### src/rtl/unified_mem_arbiter_pkg.sv
// unified_mem_arbiter_pkg
//   Shared encodings for the unified memory arbiter: FSM states, access
//   owner, RV32 funct3 size/sign codes and a saturating-increment helper.
package unified_mem_arbiter_pkg;

   // FSM states
   localparam logic [0:0] ST_IDLE = 1'b0;
   localparam logic [0:0] ST_BUSY = 1'b1;

   // Owner of the access currently held in the arbiter
   localparam logic OWN_I = 1'b0;
   localparam logic OWN_D = 1'b1;

   // RV32 funct3 size/sign codes
   localparam logic [2:0] F3_LB  = 3'b000;
   localparam logic [2:0] F3_LH  = 3'b001;
   localparam logic [2:0] F3_LW  = 3'b010;
   localparam logic [2:0] F3_LBU = 3'b100;
   localparam logic [2:0] F3_LHU = 3'b101;
   localparam logic [2:0] F3_SB  = 3'b000;
   localparam logic [2:0] F3_SH  = 3'b001;
   localparam logic [2:0] F3_SW  = 3'b010;

   // Increment that sticks at max
   function automatic logic [3:0] sat_inc(input logic [3:0] v, input logic [3:0] max);
      return (v >= max) ? max : v + 4'd1;
   endfunction

endpackage

### src/rtl/unified_mem_arbiter_nreg.sv
// unified_mem_arbiter_nreg
//   N-bit register with load enable, asynchronous active-low clear.
//   Used for the held request fields and both read-data holders.
// Ports
//   clk  in   clock, rising edge
//   rst  in   asynchronous active-low reset (q -> 0)
//   en   in   load d into q on this edge
//   d    in   W  next value
//   q    out  W  registered value
module unified_mem_arbiter_nreg #(
   parameter int W = 32
) (
   input  logic         clk,
   input  logic         rst,
   input  logic         en,
   input  logic [W-1:0] d,
   output logic [W-1:0] q
);

   always_ff @(posedge clk or negedge rst) begin
      if (!rst)    q <= '0;
      else if (en) q <= d;
   end

endmodule

### src/rtl/unified_mem_arbiter.sv
// unified_mem_arbiter
//   Shares one single-ported unified memory between the fetch port (IF) and
//   the load/store port (MEM). One access at a time: grant in IDLE, hold the
//   request for MEM_LAT cycles in BUSY, capture read data in the last BUSY
//   cycle and pulse the owner's rvalid on the following cycle.
// Ports
//   clk, rst                         clock / async active-low reset
//   if_req/if_addr/if_flush          fetch request, address, cancel
//   if_gnt/if_rvalid/if_rdata        fetch grant, response pulse, held data
//   d_req/d_we/d_addr/d_wdata/d_func3  load/store request
//   d_gnt/d_rvalid/d_rdata           data grant, completion pulse, held data
//   stall_if/stall_mem               per-port pipeline stalls
//   mem_addr/mem_wdata/mem_func3/mem_read/mem_write  to Memory
//   mem_rdata                        from Memory
module unified_mem_arbiter
   import unified_mem_arbiter_pkg::*;
#(
   parameter int ADDR_W     = 32,
   parameter int DATA_W     = 32,
   parameter int MEM_LAT    = 1,
   parameter int STARVE_MAX = 4
) (
   input  logic              clk,
   input  logic              rst,
   input  logic              if_req,
   input  logic [ADDR_W-1:0] if_addr,
   input  logic              if_flush,
   output logic              if_gnt,
   output logic              if_rvalid,
   output logic [DATA_W-1:0] if_rdata,
   input  logic              d_req,
   input  logic              d_we,
   input  logic [ADDR_W-1:0] d_addr,
   input  logic [DATA_W-1:0] d_wdata,
   input  logic [2:0]        d_func3,
   output logic              d_gnt,
   output logic              d_rvalid,
   output logic [DATA_W-1:0] d_rdata,
   output logic              stall_if,
   output logic              stall_mem,
   output logic [ADDR_W-1:0] mem_addr,
   output logic [DATA_W-1:0] mem_wdata,
   output logic [2:0]        mem_func3,
   output logic              mem_read,
   output logic              mem_write,
   input  logic [DATA_W-1:0] mem_rdata
);

   localparam logic [2:0] LAT  = 3'(MEM_LAT);
   localparam logic [3:0] SMAX = 4'(STARVE_MAX);
   // held fields: {owner, we, func3, addr, wdata}
   localparam int HW = 1 + 1 + 3 + ADDR_W + DATA_W;

   logic [0:0]        state_q;
   logic [2:0]        lat_q;
   logic [3:0]        starve_q;
   logic              discard_q;
   logic              if_rvalid_q, d_rvalid_q;

   logic              idle, busy, first_busy, last_busy;
   logic              fetch_first, gnt_i, gnt_d, any_gnt;
   logic              flush_now, discard_eff;
   logic              own_i, own_d, cap_i, cap_d;

   logic [HW-1:0]     hold_d, hold_q;
   logic              h_owner, h_we;
   logic [2:0]        h_func3;
   logic [ADDR_W-1:0] h_addr;
   logic [DATA_W-1:0] h_wdata;

   assign idle = (state_q == ST_IDLE);
   assign busy = ~idle;

   // ---------------- arbitration (combinational grant) ----------------
   // Data wins unless fetch has been starved STARVE_MAX grants. A flushing
   // fetch is not eligible, so data can still go in that cycle.
   assign fetch_first = if_req & ~if_flush & (~d_req | (starve_q == SMAX));
   assign gnt_i   = rst & idle & fetch_first;
   assign gnt_d   = rst & idle & d_req & ~fetch_first;
   assign any_gnt = gnt_i | gnt_d;

   // Fetches are issued as word reads with no write data.
   assign hold_d = gnt_i ? {OWN_I, 1'b0, F3_LW, if_addr, {DATA_W{1'b0}}}
                         : {OWN_D, d_we, d_func3, d_addr, d_wdata};

   unified_mem_arbiter_nreg #(.W(HW)) u_hold (
      .clk (clk),
      .rst (rst),
      .en  (any_gnt),
      .d   (hold_d),
      .q   (hold_q)
   );

   assign {h_owner, h_we, h_func3, h_addr, h_wdata} = hold_q;

   assign own_i      = (h_owner == OWN_I);
   assign own_d      = (h_owner == OWN_D);
   assign first_busy = busy & (lat_q == LAT);
   assign last_busy  = busy & (lat_q == 3'd1);

   // A flush seen in the current BUSY cycle takes effect immediately so the
   // stall drops and a flush in the last cycle still suppresses the response.
   assign flush_now   = busy & own_i & if_flush;
   assign discard_eff = discard_q | flush_now;

   assign cap_i = last_busy & own_i & ~discard_eff;
   assign cap_d = last_busy & own_d & ~h_we;

   // ---------------- FSM and latency counter ----------------
   always_ff @(posedge clk or negedge rst) begin
      if (!rst) begin
         state_q     <= ST_IDLE;
         lat_q       <= 3'd0;
         discard_q   <= 1'b0;
         if_rvalid_q <= 1'b0;
         d_rvalid_q  <= 1'b0;
      end else begin
         if_rvalid_q <= cap_i;
         d_rvalid_q  <= last_busy & own_d;
         if (idle) begin
            discard_q <= 1'b0;
            if (any_gnt) begin
               state_q <= ST_BUSY;
               lat_q   <= LAT;
            end
         end else begin
            lat_q <= lat_q - 3'd1;
            if (last_busy) begin
               state_q   <= ST_IDLE;
               discard_q <= 1'b0;
            end else begin
               discard_q <= discard_eff;
            end
         end
      end
   end

   // ---------------- starvation counter ----------------
   always_ff @(posedge clk or negedge rst) begin
      if (!rst)        starve_q <= 4'd0;
      else if (!if_req) starve_q <= 4'd0;
      else if (gnt_i)   starve_q <= 4'd0;
      else if (gnt_d)   starve_q <= sat_inc(starve_q, SMAX);
   end

   // ---------------- read-data holders ----------------
   unified_mem_arbiter_nreg #(.W(DATA_W)) u_if_rdata (
      .clk (clk),
      .rst (rst),
      .en  (cap_i),
      .d   (mem_rdata),
      .q   (if_rdata)
   );

   unified_mem_arbiter_nreg #(.W(DATA_W)) u_d_rdata (
      .clk (clk),
      .rst (rst),
      .en  (cap_d),
      .d   (mem_rdata),
      .q   (d_rdata)
   );

   // ---------------- outputs ----------------
   assign if_gnt    = gnt_i;
   assign d_gnt     = gnt_d;
   assign if_rvalid = if_rvalid_q;
   assign d_rvalid  = d_rvalid_q;

   // Gated by rst so every output is 0 while reset is asserted.
   assign stall_if  = rst & ((if_req & ~gnt_i) | (busy & own_i & ~discard_eff));
   assign stall_mem = rst & ((d_req  & ~gnt_d) | (busy & own_d));

   assign mem_addr  = busy ? h_addr  : '0;
   assign mem_wdata = busy ? h_wdata : '0;
   assign mem_func3 = busy ? h_func3 : 3'd0;
   assign mem_read  = busy & ~h_we;
   // Store strobe only on the issue cycle so the memory writes once.
   assign mem_write = first_busy & h_we;

endmodule
### config.mk
export PLATFORM = ihp-sg13g2
export DESIGN_NAME = unified_mem_arbiter
export DESIGN_NICKNAME = d
export VERILOG_FILES = /design/src/rtl/unified_mem_arbiter_pkg.sv /design/src/rtl/unified_mem_arbiter_nreg.sv /design/src/rtl/unified_mem_arbiter.sv
export SDC_FILE = /design/constraint.sdc
export NUM_CORES = 1
export LEC_CHECK = 0
export BUFFER_PORTS_ARGS = -buffer_cell sg13g2_buf_2
export CAP_MARGIN = 40
export CORE_MARGIN = 24
export CORE_UTILIZATION = 44
export DETAILED_ROUTE_END_ITERATION = 12
export HOLD_SLACK_MARGIN = 0.06
export PLACE_DENSITY = 0.78
export RECOVER_POWER = 25
export SYNTH_ARGS = -nofsm -noshare
export SYNTH_HDL_FRONTEND = slang
export SYNTH_SLANG_ARGS = --single-unit
export TNS_END_PERCENT = 10
### constraint.sdc
create_clock -name clk -period 1.3 [get_ports clk]
set_input_delay 0.13 -clock clk [delete_from_list [all_inputs] [get_ports clk]]
set_output_delay 0.13 -clock clk [all_outputs]
set_load 0.05 [all_outputs]
* After elaboration in Yosys (flattened, before gate mapping) *
Index checks and enable logic that the tools add are counted.

word-level totals
  flip-flop bits (word level) = 144
  output and inout bits = 139
  word-level logic and storage cells = 66

cells by class
  add/subtract/negate cells = 2
  order comparisons = 1
  eq/ne operators = 3
  muxes and demuxes = 15
  bitwise operators = 35
  reductions and logical operators = 1

operator list
  cell                                                  number
  two-way mux 69 bit                                    1
  two-way mux 32 bit                                    2
  bitwise AND 1 bit                                     21
  two-way mux 4 bit                                     4
  two-way mux 3 bit                                     3
  NOT 1 bit                                             9
  two-way mux 1 bit                                     5
  bitwise OR 1 bit                                      5
  adder 4 x 1 -> 4 bit (second input constant)          1
  equality test 4 x 3 -> 1 bit (second input constant)  1
  >= comparator 4 x 3 -> 1 bit (second input constant)  1
  equality test 3 x 1 -> 1 bit (second input constant)  1
  != test 3 x 1 -> 1 bit (second input constant)        1
  subtractor 3 x 1 -> 3 bit (second input constant)     1
  nonzero test 2 bit                                    1

* Logic depth before layout (Yosys ltp) *
Gate-level depths: netlist (run 1).

  depth in word-level cells = 9
  mapped depth = 8
  mapped depth without buffers = 4

* By module *
Synthesis (run 1) repeated with hierarchy kept, for this count alone.

second synthesis, totals
  cells, all modules = 500
  area, all modules = 12347.0 µm²

modules (own cells, without submodules)
  module                                    instances  cells each  area each (µm²)  sequential area each (µm²)
  unified_mem_arbiter_nreg (u_hold)         1          146         4902.5           3380.2
  unified_mem_arbiter_nreg (u_d_rdata ...)  2          68          2333.3           1567.6
  unified_mem_arbiter                       1          218         2777.8           489.9

* Worst setup path before layout (run 1) *
OpenSTA, ideal clock, no wires.

  path type = register -> register
  from = register starve_q[0]
  to = register u_hold.q[58]
  data arrival time = 868 ps
  setup slack = 295 ps
  stages on the path, launching flop included = 7
  period minus slack after synthesis = 1005 ps
  path through = dfrbpq_1 -> nor2_1 -> a21oi_1 -> nor3_1 -> buf_2 -> buf_2 -> a221oi_1

RTL lines
  element                                                 RTL line                                              text
  start, declared                                         unified_mem_arbiter.sv:56                             logic [3:0] starve_q;
  start signal, assigned                                  unified_mem_arbiter.sv:143                            else if (gnt_d) starve_q <= sat_inc(starve_q, SMAX);
  equality test 4 x 3 -> 1 bit *                          unified_mem_arbiter.sv:77                             assign fetch_first = if_req & ~if_flush & (~d_req | (starve_q == SMAX));
  bitwise OR 1 bit *                                      unified_mem_arbiter.sv:77
  bitwise AND 1 bit *                                     unified_mem_arbiter.sv:77
  bitwise AND 1 bit *                                     unified_mem_arbiter.sv:78                             assign gnt_i = rst & idle & fetch_first;
  net if_gnt                                              unified_mem_arbiter.sv:28                             output logic if_gnt,
  two-way mux 69 bit or bitwise OR 1 bit (tied branches)  unified_mem_arbiter.sv:83, unified_mem_arbiter.sv:80
  end signal, assigned                                    unified_mem_arbiter_nreg.sv:21                        if (!rst) q <= '0;
  end signal, assigned                                    unified_mem_arbiter_nreg.sv:22                        else if (en) q <= d;
  end, declared                                           unified_mem_arbiter_nreg.sv:17                        output logic [W-1:0] q

Mark *: on every way through the listed nets, which the timed path passes. The rest lies on a longest branch.
A chain may end at the register's enable or synchronous reset.

* Worst setup path in the final report (run 1) *
  from = register state_q
  to = output d_gnt

between the ends
  word-level cells in the longest chain between the ends = 4

ends and longest elaborated chain
  element                         RTL line                    text
  start, declared                 unified_mem_arbiter.sv:54   logic [0:0] state_q;
  start signal, assigned          unified_mem_arbiter.sv:112  state_q <= ST_IDLE;
  start signal, assigned          unified_mem_arbiter.sv:123  state_q <= ST_BUSY;
  start signal, assigned          unified_mem_arbiter.sv:129  state_q <= ST_IDLE;
  NOT 1 bit                       unified_mem_arbiter.sv:71   assign idle = (state_q == ST_IDLE);
  bitwise AND 1 bit (3 in a row)  unified_mem_arbiter.sv:79   assign gnt_d = rst & idle & d_req & ~fetch_first;
  end, declared                   unified_mem_arbiter.sv:36   output logic d_gnt,

No other way between the ends.

==> flow_summary.toml, run 1 <==
[synth]
synthCells = 569
syn_nets = 706
syn_area_um2 = 11650
synth_top_area_share_pct = 60.11
seq_area_frac_synth_pct = 60.11
syn-mean-instance-area_um2 = 20.48
synth_cell_types = 29
yosysWarnings = 1
yosys.area.top_type = "dfrbpq_1"
synth.area.top_cells = "dfrbpq_1 (60%), mux2_1 (10%), and2_1 (8.0%)"
ys_seq_elements = 143

[pwr]
ir_drop_uv = 19010
pwr_density_cell_nw_per_um2 = 1255
leakagePower_nw = 664.6
power_frac_clock_pct = 22.4
intPower_mw = 15.85
combPwrFrac_pct = 37.8
total_power_mw = 23.52
sw_frac_of_total_pct = 32.61
power.switching_mw = 7.669
p_seq_share_pct = 39.8

[detailed_routing]
drtAntennaViolNets = 0
wl_metal3_um = 16210
top_layer = "Metal5"
drt_first_iter_violations = 498
wl_metal4_um = 2075
drt_first_pass_iters = 5
vias = 6266
wl_metal2_um = 19260
drt-total-wl_um = 37560
viasPerCell = 5.717
route.detailed.drc = 0
wl_per_cell_um = 34.27

[die]
core-area_um2 = 25830
dieHeight_um = 210.7
initial_core_util_pct = 45.11
die_x_um = 210.7
dieArea_um2 = 44410
nWellTaps = 0
ioPinCount = 276
rows = 42

[place]
numPortBuffers = 275
place_ws_ns = 0.07203
gp_congestion = 0.6104
dp_hpwl_um = 23350

[critical_path]
crit_fanout = 5
cp_data_arrival_time_ns = 1.13
r2r_slack_ns = 0.11
cp-start-kind = "flip-flop"
criticalPathCategory = "flip-flop to output port"
r2r_cells = 6
r2r_end = "u_hold.q[53]$_DFFE_PN0P_"
end_kind = "output port"
cp.required_ns = 1.17
r2r_start = "state_q$_DFF_PN0_"

[run_status]
violations = "max-fanout violations"
status = "finished, violations left"

[clocking]
cts_sinks = 143
clk_latency_ns = 0.36
cts_buffers = 49
cts_buffer_depth = 3
h-tree-depth = 5
root_buffer = "buf_8"
clkTransAtPathRegs_ns = 0.02
cts_tree = "done"

[timing]
fmax_ghz = 0.7935
period_share_pct = 96.94
maxSlewHeadroom_pct = 90.92
finalSetupViolCount = 0
fin_ws_ns = 0.03973
min_period_ns = 1.260
maxSlewViolCount = 0
hold_viol = 0
drv_fanout = 1
fin_skew_ns = 0.004658
worst_pin_slew_ns = 0.2278
rsz0062_at_grt = "true"
hold_ws_ns = 0.08181

[global_routing]
overflow = 0
grt_pass1_vias = 6622
grt_use_total_pct = 10.63
grt_pass1_wl_um = 52640
antenna_found_initial = 1
grt_start_max_net_pins = 17

[worst_hold_path]
whs_endpoint = "discard_q$_DFF_PN0_"
worstHoldStart = "if_flush"
hp-class = "input port to flip-flop"
holdPathStages = 4

[cells_and_area]
fin_util_pct = 72.56
final_layout_size_suffix_gt1_share_pct = 33.85
area_delta_synth_final_pct = 60.84
layout_commonest_cell = "buf_2"
n_antenna_cell = 0
final_cell_mix = "buf_2 (247), dfrbpq_1 (139), dlygate4sd3_1 (134)"
nNetsFinal = 1220

[flow_run]
maxCapViolCount = 0
## repair_timing
action | 4_1_cts | 5_1_grt
endpoints found under the hold margin | 135 | 0
gates cloned | 0 | 0
setup endpoints to repair | 53 | 75
setup buffers | 9 | 3
pin swaps | 2 | 1
resized for setup | 42 | 63
hold buffers | 134 | 0
## area by class of cell
| class | count | area (µm²) |
|---|---|---|
| inverter | 74 | 408.2 |
| timing repair buffer | 500 | 5989 |
| clock inverter | 15 | 81.65 |
| multi-input combinational | 315 | 3749 |
| fill | 1005 | 7089 |
| sequential | 143 | 7013 |
| clock buffer | 49 | 1504 |
## state kept, by name (all words and copies together), names as in the netlist
signal        count
starve_q          3
d_rvalid          1
u_hold.q         69
if_rvalid         1
u_if_rdata.q     32
state_q           1
lat_q             3
u_d_rdata.q      32
discard_q         1
## logic make-up (layout without fill, tap and decap cells)
kind of cell	Yosys count	count (layout)	share of synthesized area, %
buffers and inverters	111	638	8.034
XOR/XNOR	1	1	0.1246
AND/OR/NAND/NOR	166	166	12.55
AO/OA/AOI/OAI	84	84	9.217
multiplexers	64	64	9.964
flip-flops	143	143	60.11
## synthesized netlist by cell type
library cell	number
mux2_1	64
nor2_2	1
nor4_1	1
nor4_2	1
nor2b_1	2
nand3b_1	2
and2_1	103
dfrbpq_1	143
nand2_1	4
buf_8	4
o21ai_1	7
buf_16	3
a22oi_1	1
inv_4	1
xnor2_1	1
nor3_2	1
buf_1	10
buf_2	12
nand2b_1	4
nand2b_2	1
a21oi_1	7
nor2_1	40
a221oi_1	32
inv_1	73
buf_4	8
nand3_1	2
nor3_1	4
a21o_1	36
a21oi_2	1
## worst max-delay path by stage
| stage | cells past startpoint | slack [ns] | to | from |
|---|---|---|---|---|
| floorplan | 6 | 0.29 | u_hold.q[58]$_DFFE_PN0P_ | starve_q[0]$_DFFE_PN0P_ |
| global placement | 5 | 0.10 | mem_addr[0] | state_q$_DFF_PN0_ |
| detailed placement | 7 | 0.07 | u_hold.q[53]$_DFFE_PN0P_ | if_flush |
| CTS | 5 | -0.01 | d_gnt | state_q$_DFF_PN0_ |
| global route | 6 | -0.04 | d_gnt | state_q$_DFF_PN0_ |
| finish | 6 | 0.04 | d_gnt | state_q$_DFF_PN0_ |
## stage by stage
step / cell area, µm² / cells / TNS [ns]
after global placement: 14260 / 888 / 0
after detailed placement: 14260 / 888 / 0
after floorplan: 11650 / 569 / 0
after global routing: 18740 / 1096 / -0.1743
final: 18740 / 1096 / 0
after CTS: 18300 / 1095 / -0.01117
## per-layer routing
metal | global-route usage [%] | vias to the layer above
Metal5 | 0 | -
Metal2 | 26.15 | 2987
Metal4 | 1.060 | 4
Metal1 | - | 3029
Metal3 | 16.47 | 246
## worst max-delay path: stages (launching register included)
cell and delay (ns):
dfrbpq_2 0.21, nand3b_1 0.13, buf_1 0.10, nor2_2 0.09, buf_8 0.10, buf_8 0.07
buf_16 0.07
## power by group through the flow
stage | combinational [mW] | clock, mW | sequential (mW)
finish | 8.89 | 5.26 | 9.37
global route | 9.29 | 5.51 | 9.52
CTS | 8.07 | 5.29 | 9.31
detailed placement | 7.59 | 0 | 9.32
global placement | 7.49 | 0 | 9.32
floorplan | 3.90 | 0 | 10.7
Note: power is estimated with default switching activity, not from simulation.
==> inputs of run 2 (changes only) <==
--- a/config.mk
+++ b/config.mk
@@ -7,6 +7,7 @@
 export LEC_CHECK = 0
 export BUFFER_PORTS_ARGS = -buffer_cell sg13g2_buf_2
 export CAP_MARGIN = 40
+export CORE_ASPECT_RATIO = 0.5
 export CORE_MARGIN = 24
 export CORE_UTILIZATION = 44
 export DETAILED_ROUTE_END_ITERATION = 12
==> run 2 against run 1 <==
- the run ends with max-fanout violations, negative setup slack unresolved
- die area rose by 2.1%
- register-to-register slack got worse by 0.17 ns
- critical path depth fell by 1
- largest power group unchanged
- combinational power shrank 5.4%
==> flow_summary.toml, run 2 (synthesized netlist as in run 1, its figures left out) <==
[detailed_routing]
wl_per_cell_um = 35.67
viasPerCell = 6.177
vias = 6733
drtAntennaViolNets = 0
drt-total-wl_um = 38880
drt_first_iter_violations = 742
route.detailed.drc = 0
drt_first_pass_iters = 4

[timing]
finalSetupViolCount = 12
fin_tns_setup_ns = -0.4086
drv_fanout = 1
period_share_pct = 105.5
fmax_ghz = 0.7293
fin_skew_ns = 0.007927
worst_pin_slew_ns = 0.2872
maxSlewHeadroom_pct = 88.55
min_period_ns = 1.371
fin_ws_ns = -0.07118
maxSlewViolCount = 0
hold_viol = 0
rsz0062_at_grt = "true"

[global_routing]
use_metal3_pct = 11.43
overflow = 0
grt_use_total_pct = 10.81
grt_start_max_net_pins = 17
grt_pass1_wl_um = 54910
grt_pass1_vias = 6678
metal2_usage_pct = 32.57
grt_busiest_layer = "Metal2"
antenna_found_initial = 0
grt_use_metal4_pct = 2.029

[clocking]
cts_sinks = 143
cts_buffer_depth = 3
clk_latency_ns = 0.37
cts_buffers = 49
cts_tree = "done"
clkTransAtPathRegs_ns = 0.02
h-tree-depth = 5
root_buffer = "buf_8"

[run_status]
status = "finished, violations left"
violations = "max-fanout violations, negative setup slack"

[cells_and_area]
fillers = 975
stdcell_count = 1090
seqCellArea_um2 = 7013
final_cell_mix = "buf_2 (272), dfrbpq_1 (139), dlygate4sd3_1 (134)"
largest_reg_flops = 69
n_antenna_cell = 0
multi_input_area_um2 = 3736
top_register = "u_hold.q"
nNetsFinal = 1214
fin_util_pct = 72.71
area_delta_synth_final_pct = 57.25
fin_area_um2 = 18330
layout_commonest_cell = "buf_2"
largestRegisters = "u_hold.q: 69 flops, u_d_rdata.q: 32 flops, u_if_rdata.q: 32 flops"
final_layout_size_suffix_gt1_share_pct = 33.58

[place]
dp_hpwl_um = 24710
placed_area_um2 = 14250
numPortBuffers = 275
gp_congestion = 0.5035
placedCellCount = 887

[pwr]
intPower_mw = 15.38
sw_frac_of_total_pct = 33.65
pwr_density_cell_nw_per_um2 = 1265
ir_drop_uv = 9715
combPwrFrac_pct = 36.3
power_frac_clock_pct = 23.1
leakagePower_nw = 641.5
p_seq_share_pct = 40.6
power.switching_mw = 7.797

[die]
core-area_um2 = 25200
rows = 29
ioPinCount = 276
dieHeight_um = 163.1
dieArea_um2 = 45360
nWellTaps = 0
initial_core_util_pct = 46.24
die_x_um = 278.2

[critical_path]
cp.required_ns = 1.17
end_kind = "output port"
cp-start-kind = "flip-flop"
crit_fanout = 5
cp_data_arrival_time_ns = 1.24
criticalPathCategory = "flip-flop to output port"

[worst_hold_path]
hp-class = "input port to async pin"

[flow_run]
maxCapViolCount = 0
run 2: changes by cell type in the layout (fill, tap and decap cells not counted), sizes merged:
| cell | change |
|---|---|
| dlygate4sd2 | +1 |
| buf | -7 |
run 2: worst paths after layout:
path,slack [ns],endpoint,cells past startpoint,startpoint
hold reg to reg,0.30,u_hold.q[35]$_DFFE_PN0P_,2,u_hold.q[35]$_DFFE_PN0P_
max in group asynchronous,0.52,u_d_rdata.q[8]$_DFFE_PN0P_,4,rst
min in group clk,0.16,lat_q[2]$_DFFE_PN0P_,4,d_req
setup reg to reg,-0.06,u_hold.q[5]$_DFFE_PN0P_,7,state_q$_DFF_PN0_
hold / removal,0.16,starve_q[2]$_DFFE_PN0P_,2,rst
setup / recovery,-0.07,stall_mem,5,starve_q[2]$_DFFE_PN0P_
run 2: power by group through the flow:
stage               Clock (mW)  Combinational, mW  Sequential, mW
finish                    5.36               8.41            9.40
global route              5.59               8.83            9.56
CTS                       5.30               8.13            9.30
detailed placement           0               7.63            9.32
global placement             0               7.53            9.28
floorplan                    0               3.90            10.7
run 2: critical path, cell delays in order (launching register included):
cell and delay [ns]:
dfrbpq_2 0.21, inv_1 0.07, nor4_2 0.16, o21ai_1 0.18
a21oi_2 0.13, buf_8 0.12
run 2: metal layers:
layer / up-vias / wire length [µm] / part of all wire [%]
Metal3: 503 / 11360 / 29
Metal1: 3022 / - / -
Metal2: 3206 / 22890 / 59
Metal4: 2 / 4624 / 12
Metal5: - / 5 / 0.013
run 2: stage by stage:
step           power (mW)  setup WS [ns]  hold slack (ns)
2_1_floorplan       14.56         0.2947           0.2270
3_3_place_gp        16.81         0.1217           0.2767
3_5_place_dp        16.95        0.08820           0.2844
4_1_cts             22.73       -0.02736           0.1059
5_1_grt             23.98        -0.1617           0.1512
6_report            23.17       -0.07118           0.1556
run 2: area by class of cell:
class                   instances  area share, %
flip-flops and latches        143          38.27
repair buffers                494          30.47
multi-input cells             315          20.39
clock buffers                  49          8.208
inverters                      74          2.228
clock inverters                15         0.4455
run 2: what timing repair did:
| action | in CTS | in global routing |
|---|---|---|
| resized for setup | 38 | 20 |
| pin swaps | 2 | 5 |
| endpoints found under the hold margin | 136 | 0 |
| setup endpoints to repair | 54 | 111 |
| hold buffers | 135 | 0 |
| setup buffers | 4 | 1 |
==> inputs of run 3 (changes only) <==
--- a/config.mk
+++ b/config.mk
@@ -7,12 +7,14 @@
 export LEC_CHECK = 0
 export BUFFER_PORTS_ARGS = -buffer_cell sg13g2_buf_2
 export CAP_MARGIN = 40
+export CELL_PAD_IN_SITES_DETAIL_PLACEMENT = 1
+export CELL_PAD_IN_SITES_GLOBAL_PLACEMENT = 2
 export CORE_ASPECT_RATIO = 0.5
 export CORE_MARGIN = 24
-export CORE_UTILIZATION = 44
+export CORE_UTILIZATION = 33
 export DETAILED_ROUTE_END_ITERATION = 12
 export HOLD_SLACK_MARGIN = 0.06
-export PLACE_DENSITY = 0.78
+export PLACE_DENSITY = 0.87
 export RECOVER_POWER = 25
 export SYNTH_ARGS = -nofsm -noshare
 export SYNTH_HDL_FRONTEND = slang
==> run 3 against run 2 <==
- the flow still finishes with violations (max-fanout violations, negative setup slack)
- clock power grew 2%
- power grew 3.5%
- clock skew grew 0.0013 ns
- critical path depth shrank 1
- combinational power grew 8.4%
- wire length grew 13%
- core utilization shrank 18 points
- final cell count grew 1.2%
- die area grew 25%
- flip-flop and latch count is the same
==> flow_summary.toml, run 3 (synthesized netlist as in run 1, its figures left out) <==
[pwr]
intPower_mw = 15.86
combPwrFrac_pct = 38.0
leakagePower_nw = 1022
pwr_density_cell_nw_per_um2 = 1274
power.switching_mw = 8.129
p_seq_share_pct = 39.2
ir_drop_uv = 26050
power_frac_clock_pct = 22.8
sw_frac_of_total_pct = 33.89

[die]
dieHeight_um = 180.9
nWellTaps = 0
die_x_um = 313.8
dieArea_um2 = 56750
ioPinCount = 276
core-area_um2 = 34110
initial_core_util_pct = 34.16
rows = 34

[timing]
fin_ws_ns = -0.008281
finalSetupViolCount = 2
min_period_ns = 1.308
hold_viol = 0
maxSlewViolCount = 0
fmax_ghz = 0.7644
hold_ws_ns = 0.1291
period_share_pct = 100.6
maxSlewHeadroom_pct = 88.55
fin_skew_ns = 0.009207
drv_fanout = 1
rsz0062_at_grt = "true"
worst_pin_slew_ns = 0.2872

[detailed_routing]
vias = 6837
wl_metal4_um = 3659
route.detailed.drc = 0
wl_per_cell_um = 39.91
drt-total-wl_um = 44030
drt_first_pass_iters = 5
drtAntennaViolNets = 0
wl_metal3_um = 11970
viasPerCell = 6.199
wl_metal2_um = 28380
drt_first_iter_violations = 646

[cells_and_area]
stdcell_count = 1103
final_layout_size_suffix_gt1_share_pct = 34.09
top_register = "u_hold.q"
final_cell_mix = "buf_2 (248), dfrbpq_1 (139), dlygate4sd3_1 (135)"
fillers = 2171
n_antenna_cell = 0
layout_commonest_cell = "buf_2"
fin_util_pct = 55.18
nNetsFinal = 1227
fin_area_um2 = 18820
area_delta_synth_final_pct = 61.53
largestRegisters = "u_hold.q: 69 flops, u_d_rdata.q: 32 flops, u_if_rdata.q: 32 flops"
largest_reg_flops = 69

[place]
numPortBuffers = 275
gp_congestion = 0.4828
placedCellCount = 894
place_ws_ns = 0.06624
placed_area_um2 = 14310
dp_hpwl_um = 27900

[critical_path]
cpPeakStageDelay_ns = 0.23
criticalPathCategory = "flip-flop to output port"
crit_fanout = 6
crit_chain = "nand2b_2 -> nor3_2 -> buf_2 -> buf_8"
cp-start-kind = "flip-flop"
crit_slowest_cell = "dfrbpq_2"
end_kind = "output port"
cp_data_arrival_time_ns = 1.18
cp.required_ns = 1.17

[clocking]
cts_tree = "done"
root_buffer = "buf_8"
cts_buffer_depth = 3
clkTransAtPathRegs_ns = 0.03
cts_sinks = 143
cts_buffers = 49
clk_latency_ns = 0.37
h-tree-depth = 5

[global_routing]
grt_start_max_net_pins = 17
overflow = 0
antenna_found_initial = 0
grt_pass1_wl_um = 59850
grt_use_total_pct = 9.419
grt_pass1_vias = 6754

[worst_hold_path]
hp-class = "input port to async pin"

[flow_run]
maxCapViolCount = 0

[run_status]
status = "finished, violations left"
violations = "max-fanout violations, negative setup slack"
==> run 3: through the flow <==
step,power (mW),TNS [ns]
floorplan,14.56,0
global placement,16.94,0
detailed placement,17.11,0
CTS,23.09,-0.07550
global route,24.83,-0.4041
finish,23.99,-0.009528
==> run 3: area by class of cell <==
| class | instances | area, µm² | area share (%) |
|---|---|---|---|
| repair buffers | 507 | 6066 | 32.22 |
| clock buffers | 49 | 1504 | 7.990 |
| clock inverters | 15 | 81.65 | 0.4337 |
| inverters | 74 | 410.1 | 2.178 |
| flip-flops and latches | 143 | 7013 | 37.25 |
| multi-input cells | 315 | 3750 | 19.92 |
==> run 3: what timing repair did <==
item                       4_1_cts  5_1_grt
setup endpoints to repair       61       81
hold buffers                   136        0
hold endpoints to repair       138        0
pin swaps                        2       10
setup buffers                    1        8
gates resized for setup         58       57
==> run 3: path summary, 6_finish.rpt <==
kind / from / endpoint / slack [ns] / cells after the start
max in group asynchronous: rst / u_if_rdata.q[5]$_DFFE_PN0P_ / 0.42 / 5
min in group clk: d_req / u_hold.q[67]$_DFFE_PN0P_ / 0.24 / 5
worst min-delay path: rst / u_hold.q[65]$_DFFE_PN0P_ / 0.13 / 2
worst min register to register: discard_q$_DFF_PN0_ / discard_q$_DFF_PN0_ / 0.29 / 2
worst max register to register: state_q$_DFF_PN0_ / u_hold.q[50]$_DFFE_PN0P_ / 0.02 / 6
worst max-delay path: state_q$_DFF_PN0_ / if_gnt / -0.008 / 4
==> run 3: metal layers <==
| layer | up-vias | part of all wire, % | GRT usage [%] |
|---|---|---|---|
| Metal5 | - | 0.023 | 0 |
| Metal4 | 4 | 8.3 | 0.7394 |
| Metal3 | 343 | 27 | 9.220 |
| Metal2 | 3439 | 64 | 30.04 |
| Metal1 | 3051 | - | - |
==> run 3: power groups by stage <==
stage	sequential, mW	combinational, mW	clock [mW]
finish	9.40	9.12	5.47
global route	9.54	9.56	5.72
CTS	9.31	8.43	5.34
detailed placement	9.33	7.78	0
global placement	9.28	7.66	0
floorplan	10.7	3.90	0
==> run 3: critical path, delay by kind of cell (launching register included) <==
| kind | cells | cell delay, ns |
|---|---|---|
| and+or+nand+nor | 2 | 0.34 |
| DFF | 1 | 0.23 |
| buffers and inverters | 2 | 0.24 |
